[src/rtl/pulse_burst_ctrl_if.sv]
// ---------------------------------------------------------------------------
// pulse_burst_ctrl_if
//   Burst command channel for pulse_burst_ctrl: a valid/ready handshake that
//   carries one {period, count} burst command.
//   Signals:
//     cmd_valid   master -> slave  command present
//     cmd_ready   slave -> master  slave accepts a command this cycle
//     cmd_period  master -> slave  pulse spacing in clocks (0 behaves as 1)
//     cmd_count   master -> slave  pulses in the burst (0 = empty burst)
//   PER_W / CNT_W must match the parameters of the attached pulse_burst_ctrl.
// ---------------------------------------------------------------------------
interface pulse_burst_ctrl_if #(
   parameter int PER_W = 8,
   parameter int CNT_W = 8
) ();
   logic             cmd_valid;
   logic             cmd_ready;
   logic [PER_W-1:0] cmd_period;
   logic [CNT_W-1:0] cmd_count;

   modport master (output cmd_valid, output cmd_period, output cmd_count, input cmd_ready);
   modport slave  (input cmd_valid, input cmd_period, input cmd_count, output cmd_ready);
endinterface

[src/rtl/pulse_burst_ctrl.sv]
// ---------------------------------------------------------------------------
// pulse_burst_ctrl
//   Command-driven sequencer for periodic single-cycle pulses. A {period,
//   count} command accepted on the cmd channel produces 'count' pulses spaced
//   'period' clocks apart; done strobes together with the last pulse, or one
//   cycle after the accept of an empty burst, or after an abort.
//   Ports:
//     clk        clock, all logic on posedge
//     reset      asynchronous active-low reset
//     cmd        pulse_burst_ctrl_if.slave command channel
//     abort      terminate the active burst (ignored while idle)
//     pulse      registered single-cycle strobe
//     done       one-cycle completion strobe
//     busy       high while a burst runs
//     remaining  pulses still to emit in the active burst
//   Build option:
//     PULSE_BURST_QUEUE_EN  adds a one-entry pending-command register so the
//                           next burst starts at the edge the current one ends.
// ---------------------------------------------------------------------------
module pulse_burst_ctrl #(
   parameter int PER_W = 8,
   parameter int CNT_W = 8
) (
   input  logic                 clk,
   input  logic                 reset,
   pulse_burst_ctrl_if.slave    cmd,
   input  logic                 abort,
   output logic                 pulse,
   output logic                 done,
   output logic                 busy,
   output logic [CNT_W-1:0]     remaining
);

   localparam logic [PER_W-1:0] ZERO_P = {PER_W{1'b0}};
   localparam logic [PER_W-1:0] ONE_P  = {{(PER_W-1){1'b0}}, 1'b1};
   localparam logic [CNT_W-1:0] ZERO_C = {CNT_W{1'b0}};
   localparam logic [CNT_W-1:0] ONE_C  = {{(CNT_W-1){1'b0}}, 1'b1};

   typedef enum logic [0:0] {ST_IDLE = 1'b0, ST_RUN = 1'b1} state_t;

   state_t           state_r;
   logic [PER_W-1:0] period_r;
   logic [PER_W-1:0] cnt_r;
   logic [CNT_W-1:0] remaining_r;
   logic             pulse_r;
   logic             done_r;
   logic             busy_r;
   logic             ready_s;
   logic             accept_s;
   logic             tick_s;

   // A period of 0 is run as a period of 1.
   function automatic logic [PER_W-1:0] norm_period(input logic [PER_W-1:0] p);
      logic [PER_W-1:0] r;
      if (p == ZERO_P) r = ONE_P;
      else             r = p;
      return r;
   endfunction

   assign accept_s = cmd.cmd_valid & ready_s;
   // cnt_r never exceeds period_r-1, so equality marks the pulse edge.
   assign tick_s   = (cnt_r == (period_r - ONE_P));

`ifdef PULSE_BURST_QUEUE_EN
   logic             pend_valid_r;
   logic [PER_W-1:0] pend_period_r;
   logic [CNT_W-1:0] pend_count_r;
   logic             end_s;
   logic             nxt_valid_s;
   logic [PER_W-1:0] nxt_period_s;
   logic [CNT_W-1:0] nxt_count_s;

   assign ready_s = ~pend_valid_r;
   assign end_s   = (state_r == ST_RUN) & ~abort & tick_s & (remaining_r == ONE_C);

   // Command that takes over when the active burst ends: the held one, else one arriving at that edge.
   always_comb begin
      nxt_valid_s  = 1'b0;
      nxt_period_s = ZERO_P;
      nxt_count_s  = ZERO_C;
      if (pend_valid_r) begin
         nxt_valid_s  = 1'b1;
         nxt_period_s = pend_period_r;
         nxt_count_s  = pend_count_r;
      end else if (accept_s) begin
         nxt_valid_s  = 1'b1;
         nxt_period_s = cmd.cmd_period;
         nxt_count_s  = cmd.cmd_count;
      end else begin
         nxt_valid_s  = 1'b0;
      end
   end

   // Pending-command register: filled by an accept during a burst, emptied at burst end or abort.
   // An accept coinciding with an abort is flushed with the burst.
   always_ff @(posedge clk or negedge reset) begin
      if (!reset) begin
         pend_valid_r  <= 1'b0;
         pend_period_r <= ZERO_P;
         pend_count_r  <= ZERO_C;
      end else if (state_r == ST_RUN) begin
         if (abort || end_s) begin
            pend_valid_r <= 1'b0;
         end else if (accept_s) begin
            pend_valid_r  <= 1'b1;
            pend_period_r <= cmd.cmd_period;
            pend_count_r  <= cmd.cmd_count;
         end else begin
            pend_valid_r <= pend_valid_r;
         end
      end else begin
         pend_valid_r <= 1'b0;
      end
   end
`else
   // busy_r is exactly (state == RUN), so ready is a registered decode.
   assign ready_s = ~busy_r;
`endif

   assign cmd.cmd_ready = ready_s;
   assign pulse         = pulse_r;
   assign done          = done_r;
   assign busy          = busy_r;
   assign remaining     = remaining_r;

   // Burst FSM with registered pulse/done/busy/remaining.
   always_ff @(posedge clk or negedge reset) begin
      if (!reset) begin
         state_r     <= ST_IDLE;
         period_r    <= ZERO_P;
         cnt_r       <= ZERO_P;
         remaining_r <= ZERO_C;
         pulse_r     <= 1'b0;
         done_r      <= 1'b0;
         busy_r      <= 1'b0;
      end else begin
         case (state_r)
            ST_IDLE: begin
               pulse_r <= 1'b0;
               cnt_r   <= ZERO_P;
               if (accept_s && (cmd.cmd_count != ZERO_C)) begin
                  state_r     <= ST_RUN;
                  period_r    <= norm_period(cmd.cmd_period);
                  remaining_r <= cmd.cmd_count;
                  busy_r      <= 1'b1;
                  done_r      <= 1'b0;
               end else if (accept_s) begin
                  // Empty burst: completes immediately without a pulse.
                  done_r <= 1'b1;
               end else begin
                  done_r <= 1'b0;
               end
            end
            ST_RUN: begin
               if (abort) begin
                  // Abort beats a coincident final pulse.
                  state_r     <= ST_IDLE;
                  pulse_r     <= 1'b0;
                  remaining_r <= ZERO_C;
                  cnt_r       <= ZERO_P;
                  done_r      <= 1'b1;
                  busy_r      <= 1'b0;
               end else if (tick_s) begin
                  cnt_r       <= ZERO_P;
                  pulse_r     <= 1'b1;
                  remaining_r <= remaining_r - ONE_C;
                  if (remaining_r == ONE_C) begin
                     done_r <= 1'b1;
`ifdef PULSE_BURST_QUEUE_EN
                     // Chain straight into the next burst; an empty next burst shares this done.
                     if (nxt_valid_s && (nxt_count_s != ZERO_C)) begin
                        period_r    <= norm_period(nxt_period_s);
                        remaining_r <= nxt_count_s;
                     end else begin
                        state_r <= ST_IDLE;
                        busy_r  <= 1'b0;
                     end
`else
                     state_r <= ST_IDLE;
                     busy_r  <= 1'b0;
`endif
                  end else begin
                     done_r <= 1'b0;
                  end
               end else begin
                  cnt_r   <= cnt_r + ONE_P;
                  pulse_r <= 1'b0;
                  done_r  <= 1'b0;
               end
            end
            default: begin
               state_r     <= ST_IDLE;
               cnt_r       <= ZERO_P;
               remaining_r <= ZERO_C;
               pulse_r     <= 1'b0;
               done_r      <= 1'b0;
               busy_r      <= 1'b0;
            end
         endcase
      end
   end

endmodule
[src/flat_wrapper.sv]
// flat-port wrapper written by rule: the top's interface ports become plain ports
module pulse_burst_ctrl_flat 
#(
   parameter int PER_W = 8,
   parameter int CNT_W = 8
)
  (clk, reset, abort, pulse, done, busy, remaining, cmd_cmd_valid, cmd_cmd_period, cmd_cmd_count, cmd_cmd_ready);
  pulse_burst_ctrl_if #(.PER_W(PER_W), .CNT_W(CNT_W)) cmd_i ();
  input  logic clk;
  input  logic reset;
  input  logic abort;
  output logic pulse;
  output logic done;
  output logic busy;
  output logic [CNT_W-1:0] remaining;
  input wire logic [$bits(cmd_i.cmd_valid)-1:0] cmd_cmd_valid;
  input wire logic [$bits(cmd_i.cmd_period)-1:0] cmd_cmd_period;
  input wire logic [$bits(cmd_i.cmd_count)-1:0] cmd_cmd_count;
  output wire logic [$bits(cmd_i.cmd_ready)-1:0] cmd_cmd_ready;
  assign cmd_i.cmd_valid = cmd_cmd_valid;
  assign cmd_i.cmd_period = cmd_cmd_period;
  assign cmd_i.cmd_count = cmd_cmd_count;
  assign cmd_cmd_ready = cmd_i.cmd_ready;
  pulse_burst_ctrl #(.PER_W(PER_W), .CNT_W(CNT_W)) u_core (.clk(clk), .reset(reset), .cmd(cmd_i), .abort(abort), .pulse(pulse), .done(done), .busy(busy), .remaining(remaining));
endmodule
[config.mk]
export PLATFORM = ihp-sg13g2
export DESIGN_NAME = pulse_burst_ctrl_flat
export DESIGN_NICKNAME = d
export VERILOG_FILES = /design/src/rtl/pulse_burst_ctrl_if.sv /design/src/rtl/pulse_burst_ctrl.sv /design/src/flat_wrapper.sv
export SDC_FILE = /design/constraint.sdc
export NUM_CORES = 1
export LEC_CHECK = 0
export ABC_AREA = 1
export BUFFER_PORTS_ARGS = -buffer_cell sg13g2_buf_4
export CORE_MARGIN = 20
export CORE_UTILIZATION = 50
export CTS_CLUSTER_SIZE = 7
export DETAILED_ROUTE_END_ITERATION = 10
export GPL_TIMING_DRIVEN = 0
export PLACE_DENSITY = 0.72
export SLEW_MARGIN = 20
export SYNTH_ARGS = -nofsm -noshare
export SYNTH_HDL_FRONTEND = slang
export SYNTH_SLANG_ARGS = --single-unit
[constraint.sdc]
create_clock -name clk -period 1.8 [get_ports clk]
set_input_delay 0 -clock clk [delete_from_list [all_inputs] [get_ports clk]]
set_output_delay 0 -clock clk [all_outputs]
set_load 0.05 [all_outputs]
==> reports/metrics.csv, run 1 <==
metric;value;unit
status;completed;
setup_viol;0;
cts_inserted_buffers;5;
ys.flop_type;dfrbpq_1;
r2r_slack;0.15;ns
die_x;115;um
yosysWarnings;1;
wl_per_cell;22.7;um
max-cap-violations;0;
totalWireLength;5.73;mm
route.metal4.wl;149;um
n_antenna_cell;0;
cts_root_buf;buf_4;
setup_tns;0;ns
yosysSeqAreaShare;48.4;%
synth_area;2830;um^2
grt_pass1_vias;1507;
crit_arrival;1.71;ns
drive_gt1_share;20.6;%
hold_viol_final;0;
max_slew.worst_pin.slew;0.240;ns
hold_path_end;u_core.period_r[7]$_DFFE_PN0P_;
clock.fmax;607;MHz
synth_seq_cells;28;
end_kind;register;
power;2.45;mW
dieArea;13300;um^2
yosysTopAreaCell;dfrbpq_1;
timing.rr.start;u_core.period_r[1]$_DFFE_PN0P_;
grt_max_degree;9;
cts.clk_slew.worst_paths;0.05;ns
antenna_found_initial;0;
grt_pass1_wl;9.06;mm
grt_overflow;0;
syn_to_final_growth;26.4;%
final_area;3580;um^2
routed-wl-metal3;2.24;mm
rsz0062_at_grt;no;
place.gp.congestion;0.541;
synth_area_per_cell;14.4;um^2
detail_route.first_pass.iterations;4;
hold_class;input pin to register;
cts_tree;done;
nWellTaps;0;
synth_fp_nets;217;
drtIter0Drc;86;
clk_path_buf_depth;2;
final_core_util;66.6;%
io_buffers;31;
clock_skew;0.00322;ns
place_area;3350;um^2
metal2Wirelength;3.34;mm
fin_crit;1.65;ns
hpwl;4.63;mm
fill_cells;281;
ff2ff_path_depth;15;
vias_per_cell;5.88;
min_path_cells;3;
die_height;115;um
power.density;683;nW/um^2
track_usage;6.03;%
path_max_fanout;8;
vias;1483;
finalCritPeriodShare;91.6;%
max-slew-margin-rel;90.4;%
rows;19;
coreArea;5380;um^2
synthTopCellsByArea;dfrbpq_1 48%, nand2_1 10%, nor2_1 7.2%;
cp-start-kind;register;
synthDistinctLibCells;22;
cp.required;1.86;ns
start_util;52.7;%
synth.most_common_cell;nand2_1;
synth_top_area_share;48.4;%
ant_nets;0;
synth_commonest_cells;39 x nand2_1, 28 x dfrbpq_1, 28 x nor2_1;
insertion_delay;0.19;ns
ios;32;
leakagePower;133;nW
cts_num_sinks;28;
syn_inst;197;
critPathKind;register to register;
irDropWorstVdd;7.67;mV
cts.htree.levels;2;
reg2reg_to;u_core.remaining[7]$_DFFE_PN0P_;
slew_violations;0;
drv_fanout;0;
hold_start;cmd_cmd_period[7];
nets;274;
drc_errors;0;
metal layers:
metal   share of wire (%)  GRT usage, %  vias up
Metal1                  -             -      776
Metal5                  0             0        -
Metal3                 39          8.45       25
Metal2                 58          16.8      682
Metal4                2.6             0        0
worst max path at each step:
stage	startpoint	end	cells past startpoint
floorplan	u_core.period_r[1]$_DFFE_PN0P_	u_core.remaining[0]$_DFFE_PN0P_	12
global placement	u_core.period_r[1]$_DFFE_PN0P_	u_core.remaining[5]$_DFFE_PN0P_	12
detailed placement	u_core.period_r[1]$_DFFE_PN0P_	u_core.remaining[7]$_DFFE_PN0P_	14
CTS	u_core.period_r[1]$_DFFE_PN0P_	u_core.remaining[7]$_DFFE_PN0P_	14
global route	u_core.period_r[1]$_DFFE_PN0P_	u_core.remaining[5]$_DFFE_PN0P_	15
finish	u_core.period_r[1]$_DFFE_PN0P_	u_core.remaining[7]$_DFFE_PN0P_	15
layout make-up:
| cell class | count | area [um^2] | area share (%) |
|---|---|---|---|
| clock buffer | 5 | 72.6 | 2.03 |
| timing repair buffer | 50 | 670 | 18.7 |
| multi-input combinational | 144 | 1310 | 36.5 |
| sequential | 28 | 1370 | 38.4 |
| buffer | 3 | 38.1 | 1.06 |
| inverter | 22 | 120 | 3.35 |
layout by cell type (no fill, tap or decap), drive strengths merged:
master       synthesis  final
buf                  3     51
nand2               42     42
nor2                33     33
dfrbpq              28     28
inv                 22     22
o21ai               13     13
a21oi                8      8
a22oi                8      8
nand3                7      7
xnor2                7      7
dlygate4sd3          0      7
nand2b               7      7
nor3                 6      6
nand4                3      3
xor2                 3      3
nor4                 3      3
mux2                 2      2
nor2b                1      1
and2                 1      1
report_power, final:
part           internal [mW]  switching, mW
clock                  0.103          0.122
sequential              1.12          0.118
combinational          0.404          0.582
worst max-delay path: stages, from the launching register on:
cell and delay (ns):
dfrbpq_2 0.21, nor2_2 0.11, nand4_1 0.10, buf_2 0.11, nor2_1 0.06, nand2b_1 0.08
nand2_1 0.04, nor2_1 0.04, nor2_2 0.06, nand2_2 0.09, nand2_2 0.06, buf_4 0.12
nand2_2 0.09, buf_8 0.10, buf_2 0.11, o21ai_1 0.11
registers in the layout, indices dropped and copies added, names as in the netlist:
| signal | count |
|---|---|
| u_core.state_r | 1 |
| u_core.pulse | 1 |
| u_core.period_r | 8 |
| u_core.remaining | 8 |
| u_core.cnt_r | 8 |
| u_core.busy | 1 |
| u_core.done | 1 |
kinds of logic after synthesis:
logic type                count (synthesis)  synth area share, %
and+or+nand+nor                         103                 29.8
AOI/OAI and AO/OA                        29                 9.79
DFF                                      28                 48.4
buffers and inverters                    25                 5.57
xor gates and xnor gates                 10                 5.13
muxes                                     2                 1.28
stage by stage:
stage,worst slack [ns],hold WS (ns),cells
final,0.152,0.0140,252
after global routing,0.00516,0.0244,252
after CTS,0.00776,0.00247,249
after detailed placement,-0.133,0.194,237
after global placement,0.274,0.187,228
after floorplan,0.516,0.0970,197
repair_timing:
| action | CTS | global route |
|---|---|---|
| hold buffers | 6 | 1 |
| pin swaps | 2 | 2 |
| hold endpoints to repair | 6 | 1 |
| endpoints found under the setup margin | 6 | 8 |
| resized for setup | 1 | 4 |
| setup buffers | 1 | 2 |
No activity file was read; power rests on OpenSTA's default activity.
==> inputs of run 2 (changes only) <==
==> constraint.sdc (replaced) <==
create_clock -name clk -period 1.92 [get_ports clk]
set_input_delay 0 -clock clk [delete_from_list [all_inputs] [get_ports clk]]
set_output_delay 0 -clock clk [all_outputs]
set_load 0.05 [all_outputs]
==> run 2 against run 1 <==
Cell count grew 0.40%. Setup slack gained 0.045 ns. First-iteration DRC count grew 2.3%. Critical path type unchanged. Critical endpoint unchanged. Largest power group unchanged.
==> reports/metrics.csv, run 2 (synthesized netlist as in run 1, its figures left out) <==
metric;value;unit;change
clock.fmax;580;MHz;-4.4%
vias_per_cell;5.93;;+0.81%
end_kind;register;;
post-place-cells;237;;unchanged
metal2_usage;16.8;%;unchanged
dieArea;13300;um^2;unchanged
max-cap-violations;0;;unchanged
wl_per_cell;22.7;um;-0.27%
start_util;52.7;%;unchanged
gr-usage-metal4;0;%;unchanged
rows;19;;unchanged
setup_tns;0;ns;unchanged
swShare;33.7;%;about the same
track_usage;6.03;%;unchanged
totalWireLength;5.74;mm;+0.12%
cp-start-kind;register;;
grt_pass1_vias;1507;;unchanged
ios;32;;unchanged
cts_root_buf;buf_4;;
cts.htree.levels;2;;unchanged
vias;1501;;+1.2%
cts.clk_slew.worst_paths;0.05;ns;about the same
cts_tree;done;;
power_frac_seq;50.4;%;about the same
layout_common_cells;39 x nand2_1, 37 x buf_4, 28 x nor2_1, 28 x dfrbpq_1, 22 x inv_1;;
critPathLaunch;u_core.period_r[2]$_DFFE_PN0P_;;
r2r_slack;0.20;ns;+0.04 ns
fin_cells;253;;+0.40%
drc_errors;0;;unchanged
rsz0062_at_grt;no;;
antenna_found_initial;0;;unchanged
clkPwrFrac;9.3;%;about the same
top_usage_layer;Metal2;;
fin_crit;1.72;ns;+0.0750 ns
finalCritPeriodShare;89.7;%;-1.8 points
ant_nets;0;;unchanged
leakagePower;134;nW;+0.15%
critPathKind;register to register;;
hpwl;4.63;mm;unchanged
metal3_usage;8.45;%;unchanged
drive_gt1_share;19.8;%;-0.87 points
timing.rr.start;u_core.period_r[2]$_DFFE_PN0P_;;
internal_power;1.52;mW;-6.5%
reg2reg_to;u_core.remaining[7]$_DFFE_PN0P_;;
hold_path_end;u_core.period_r[7]$_DFFE_PN0P_;;
cts_inserted_buffers;5;;unchanged
place.gp.congestion;0.541;;unchanged
grt_max_degree;9;;unchanged
clock_skew;0.00296;ns;-0.000257 ns
pwr-share-comb;40.3;%;about the same
coreArea;5380;um^2;unchanged
status;completed;;
hold_viol_final;0;;unchanged
clk_path_buf_depth;2;;unchanged
crit_arrival;1.79;ns;+0.08 ns
n_antenna_cell;0;;unchanged
detail_route.first_pass.iterations;4;;unchanged
ff2ff_path_depth;17;;+2
syn_to_final_growth;26.3;%;
grt_overflow;0;;unchanged
layout_commonest_cell;nand2_1;;
io_buffers;31;;unchanged
irDropWorstVdd;7.16;mV;-6.7%
hold_start;cmd_cmd_period[7];;
cts_num_sinks;28;;unchanged
drv_fanout;0;;unchanged
place_area;3350;um^2;unchanged
max-slew-margin-rel;90.4;%;about the same
power.density;640;nW/um^2;-6.3%
cp.required;1.99;ns;+0.13 ns
drtIter0Drc;88;;+2.3%
min_path_cells;3;;unchanged
path_max_fanout;8;;unchanged
die_x;115;um;unchanged
power_switching;771;uW;-6.3%
setup_viol;0;;unchanged
hold_slack;0.0133;ns;-0.000698 ns
nWellTaps;0;;unchanged
final_area;3580;um^2;-0.10%
die_height;115;um;unchanged
nets;275;;+0.36%
final_core_util;66.5;%;-0.067 points
max_slew.worst_pin.slew;0.240;ns;+0.000405 ns
insertion_delay;0.19;ns;about the same
hold_class;input pin to register;;
slew_violations;0;;unchanged
grt_pass1_wl;9.06;mm;unchanged
-- run 2: changes by cell type in the layout (fill, tap and decap cells not counted) --
cell      change
buf_4         -1
buf_2         +1
buf_1         +1
dfrbpq_2      -1
dfrbpq_1      +1
nand2_1       +1
nand2_2       -1
-- run 2: layer usage --
| layer | up-vias | wire, um |
|---|---|---|
| Metal5 | - | 0 |
| Metal4 | 0 | 176 |
| Metal3 | 33 | 2250 |
| Metal2 | 688 | 3310 |
| Metal1 | 780 | - |
-- run 2: cell type report --
cell class | count | area (um^2)
repair buffers | 51 | 671
plain buffers | 3 | 38.1
inverters | 22 | 120
flip-flops and latches | 28 | 1370
multi-input cells | 144 | 1300
fillers | 281 | 1800
clock buffers | 5 | 72.6
-- run 2: timing repair --
action                                  in CTS  in global routing
resized for setup                            0                  2
hold buffers                                 6                  1
endpoints found under the setup margin       6                  7
endpoints found under the hold margin        6                  1
pin swaps                                    2                  1
setup buffers                                1                  3
-- run 2: how the worst max path moves through the flow --
stage | cells past startpoint | slack (ns) | to
2_1_floorplan | 12 | 0.64 | u_core.remaining[0]$_DFFE_PN0P_
3_3_place_gp | 12 | 0.39 | u_core.remaining[5]$_DFFE_PN0P_
3_5_place_dp | 14 | -0.01 | u_core.remaining[7]$_DFFE_PN0P_
4_1_cts | 14 | 0.05 | u_core.remaining[7]$_DFFE_PN0P_
5_1_grt | 17 | 0.04 | u_core.remaining[5]$_DFFE_PN0P_
6_report | 17 | 0.20 | u_core.remaining[7]$_DFFE_PN0P_
-- run 2: power groups by stage --
| stage | logic [mW] | registers (mW) | clock network [mW] |
|---|---|---|---|
| 6_report | 0.922 | 1.15 | 0.212 |
| 5_1_grt | 1.00 | 1.17 | 0.231 |
| 4_1_cts | 0.915 | 1.15 | 0.215 |
| 3_5_place_dp | 0.897 | 1.16 | 0 |
| 3_3_place_gp | 0.848 | 1.15 | 0 |
| 2_1_floorplan | 0.497 | 1.27 | 0 |
-- run 2: worst max-delay path: stages, from the launching register on --
cell and delay [ns]:
dfrbpq_1 0.21, inv_1 0.10, nand3_1 0.07, buf_4 0.10, buf_1 0.07, nand2_1 0.06, nand2b_1 0.04, nand2_1 0.05
nor2_1 0.07, nand2_1 0.07, nor2_2 0.06, nand2_2 0.09, nand2_2 0.06, buf_2 0.14, nand2_2 0.10, buf_8 0.10
buf_2 0.11, o21ai_1 0.10
-- run 2: per-stage QoR --
step	total power [mW]	setup slack (ns)
after CTS	2.28	0.0475
after detailed placement	2.06	-0.0133
after global placement	2.00	0.394
after floorplan	1.76	0.636
final	2.29	0.197
after global routing	2.40	0.0409
==> inputs of run 3 (changes only) <==
--- a/config.mk
+++ b/config.mk
@@ -11,7 +11,7 @@
 export CORE_UTILIZATION = 50
 export CTS_CLUSTER_SIZE = 7
 export DETAILED_ROUTE_END_ITERATION = 10
-export GPL_TIMING_DRIVEN = 0
+export GPL_TIMING_DRIVEN = 1
 export PLACE_DENSITY = 0.72
 export SLEW_MARGIN = 20
 export SYNTH_ARGS = -nofsm -noshare
==> run 3 against run 2 <==
Register-to-register slack better by 0.31 ns. Final area decreased by 1.8%. Setup slack improved by 0.31 ns. Critical path type unchanged. Sequential power about the same. First-iteration DRC count down 22%. Combinational power down 6.8%. Clock power is essentially flat. Core utilization decreased by 1.2 points. Via count down 5.5%. Sequential share of layout area grew 0.69 points. Clock skew increased by 0.00086 ns. Cell count fell by 2.4%.
==> reports/metrics.csv, run 3 (synthesized netlist as in run 1, its figures left out) <==
metric;value;unit;change
hpwl;4.24;mm;-8.4%
cts_num_sinks;28;;unchanged
setup_tns;0;ns;unchanged
cts_inserted_buffers;5;;unchanged
metal2Wirelength;2.87;mm;-13%
totalWireLength;5.21;mm;-9.3%
path_depth;14;;-3
drv_fanout;0;;unchanged
grt_overflow;0;;unchanged
slowest_delay;0.22;ns;about the same
ctsResizeCount;0;;unchanged
finalCritPeriodShare;73.7;%;-16 points
critPathKind;register to register;;
power_frac_seq;52.0;%;+1.6 points
clk_path_buf_depth;2;;unchanged
slowest_stage;dfrbpq_1;;
drive_gt1_share;18.2;%;-1.5 points
cts_root_buf;buf_4;;
vias_per_cell;5.74;;-3.2%
cp-start-kind;register;;
hold_viol_final;0;;unchanged
clock_skew;0.00382;ns;+0.000858 ns
leakagePower;140;nW;+4.6%
nWellTaps;0;;unchanged
clock.fmax;707;MHz;+22%
final_area;3510;um^2;-1.8%
power.density;634;nW/um^2;-0.90%
final_core_util;65.3;%;-1.2 points
status;completed;;
end_kind;register;;
route.metal4.wl;214;um;+22%
power_switching;741;uW;-3.9%
ios;32;;unchanged
irDropWorstVdd;3.59;mV;-50%
slew_violations;0;;unchanged
track_usage;5.84;%;-0.20 points
ff2ff_path_depth;14;;-3
rsz0062_at_grt;no;;
cts_tree;done;;
min_path_cells;3;;unchanged
max-cap-violations;0;;unchanged
cts.htree.levels;2;;unchanged
grt_pass1_wl;8.83;mm;-2.5%
drtIter0Drc;69;;-22%
grt_max_degree;9;;unchanged
rows;19;;unchanged
die_x;115;um;unchanged
pwr-share-comb;38.6;%;-1.7 points
coreArea;5380;um^2;unchanged
internal_power;1.49;mW;-2.0%
place.gp.congestion;0.545;;+0.68%
hold_class;input pin to register;;
cp_num_buf_inv;1;;-5
nets;269;;-2.2%
ant_nets;0;;unchanged
place_area;3310;um^2;-1.1%
die_height;115;um;unchanged
cp.required;1.99;ns;about the same
fin_cells;247;;-2.4%
swShare;33.2;%;-0.43 points
max-slew-margin-rel;90.1;%;-0.31 points
path_max_fanout;8;;unchanged
post-place-cells;234;;-1.3%
path_delay_family;simple AND/OR/NAND/NOR gates;;
detail_route.first_pass.iterations;4;;unchanged
n_antenna_cell;0;;unchanged
antenna_found_initial;0;;unchanged
crit_chain;nor2_2 -> nand3_1 -> nor2_2 -> nand2b_2 -> nand2_1 -> nand2b_1 -> nand2_1 -> nor2_2 -> nand2_2 -> nand2_2 -> nand2_2 -> buf_1 -> nand2_1 -> o21ai_1;;
drc_errors;0;;unchanged
cts.clk_slew.worst_paths;0.05;ns;about the same
insertion_delay;0.20;ns;about the same
wl_per_cell;21.1;um;-7.1%
clkPwrFrac;9.4;%;about the same
setup_viol;0;;unchanged
grt_pass1_vias;1437;;-4.6%
fin_crit;1.42;ns;-0.308 ns
crit_arrival;1.49;ns;-0.30 ns
vias;1419;;-5.5%
layout_commonest_cell;nand2_1;;
routed-wl-metal3;2.12;mm;-5.8%
syn_to_final_growth;24.0;%;
start_util;52.7;%;unchanged
dieArea;13300;um^2;unchanged
layout_common_cells;39 x nand2_1, 36 x buf_4, 28 x nor2_1, 28 x dfrbpq_1, 22 x inv_1;;
max_slew.worst_pin.slew;0.248;ns;+0.00776 ns
io_buffers;31;;unchanged
run 3: cell types whose count changed in the layout (fill, tap and decap cells not counted):
cell           previous run  this run
buf_8                     1         0
buf_4                    37        36
dlygate4sd3_1             7         8
buf_1                    11         9
buf_2                     3         0
run 3: path summary, 6_finish.rpt:
check | start | end | slack, ns
max | u_core.period_r[1]$_DFFE_PN0P_ | u_core.remaining[1]$_DFFE_PN0P_ | 0.50
min | cmd_cmd_valid | u_core.done$_DFF_PN0_ | 0.02
max reg2reg | u_core.period_r[1]$_DFFE_PN0P_ | u_core.remaining[1]$_DFFE_PN0P_ | 0.50
min reg2reg | u_core.period_r[2]$_DFFE_PN0P_ | u_core.period_r[2]$_DFFE_PN0P_ | 0.31
max in group asynchronous | reset | u_core.busy$_DFFE_PN0P_ | 1.23
min in group asynchronous | reset | u_core.remaining[2]$_DFFE_PN0P_ | 0.37
run 3: final cells by class:
class | instances | area (um^2)
Timing Repair Buffer | 48 | 646
Clock buffer | 5 | 72.6
Sequential cell | 28 | 1370
Multi-Input combinational cell | 144 | 1300
Inverter | 22 | 120
Fill cell | 272 | 1870
run 3: worst reg2reg max path, stage delays in order (launching register included):
cell,delay (ns)
dfrbpq_1,0.22
nor2_2,0.11
nand3_1,0.18
nor2_2,0.09
nand2b_2,0.07
nand2_1,0.04
nand2b_1,0.05
nand2_1,0.04
nor2_2,0.04
nand2_2,0.04
nand2_2,0.06
nand2_2,0.04
buf_1,0.16
nand2_1,0.08
o21ai_1,0.04
run 3: timing repair:
action                                  in CTS  in global routing
setup buffers                                0                  0
endpoints found under the hold margin        8                  0
hold buffers                                 8                  0
endpoints found under the setup margin       0                  0
run 3: metal layers:
layer / up-vias / part of all wire (%) / global-route usage [%]
Metal5: - / 0 / 0
Metal4: 0 / 4.1 / 0.0708
Metal3: 40 / 41 / 8.22
Metal2: 619 / 55 / 16.1
Metal1: 760 / - / -
run 3: through the flow:
step                power [mW]  setup WS, ns  hold WS [ns]
global route              2.37         0.331        0.0194
global placement          2.00         0.569         0.185
floorplan                 1.76         0.636        0.0970
detailed placement        2.02         0.513         0.193
CTS                       2.24         0.498        0.0172
finish                    2.23         0.505        0.0177
run 3: power groups by stage:
stage | registers, mW | logic (mW) | clock network, mW
2_1_floorplan | 1.27 | 0.497 | 0
3_3_place_gp | 1.16 | 0.833 | 0
3_5_place_dp | 1.17 | 0.854 | 0
4_1_cts | 1.16 | 0.865 | 0.219
5_1_grt | 1.18 | 0.957 | 0.236
6_report | 1.16 | 0.859 | 0.210
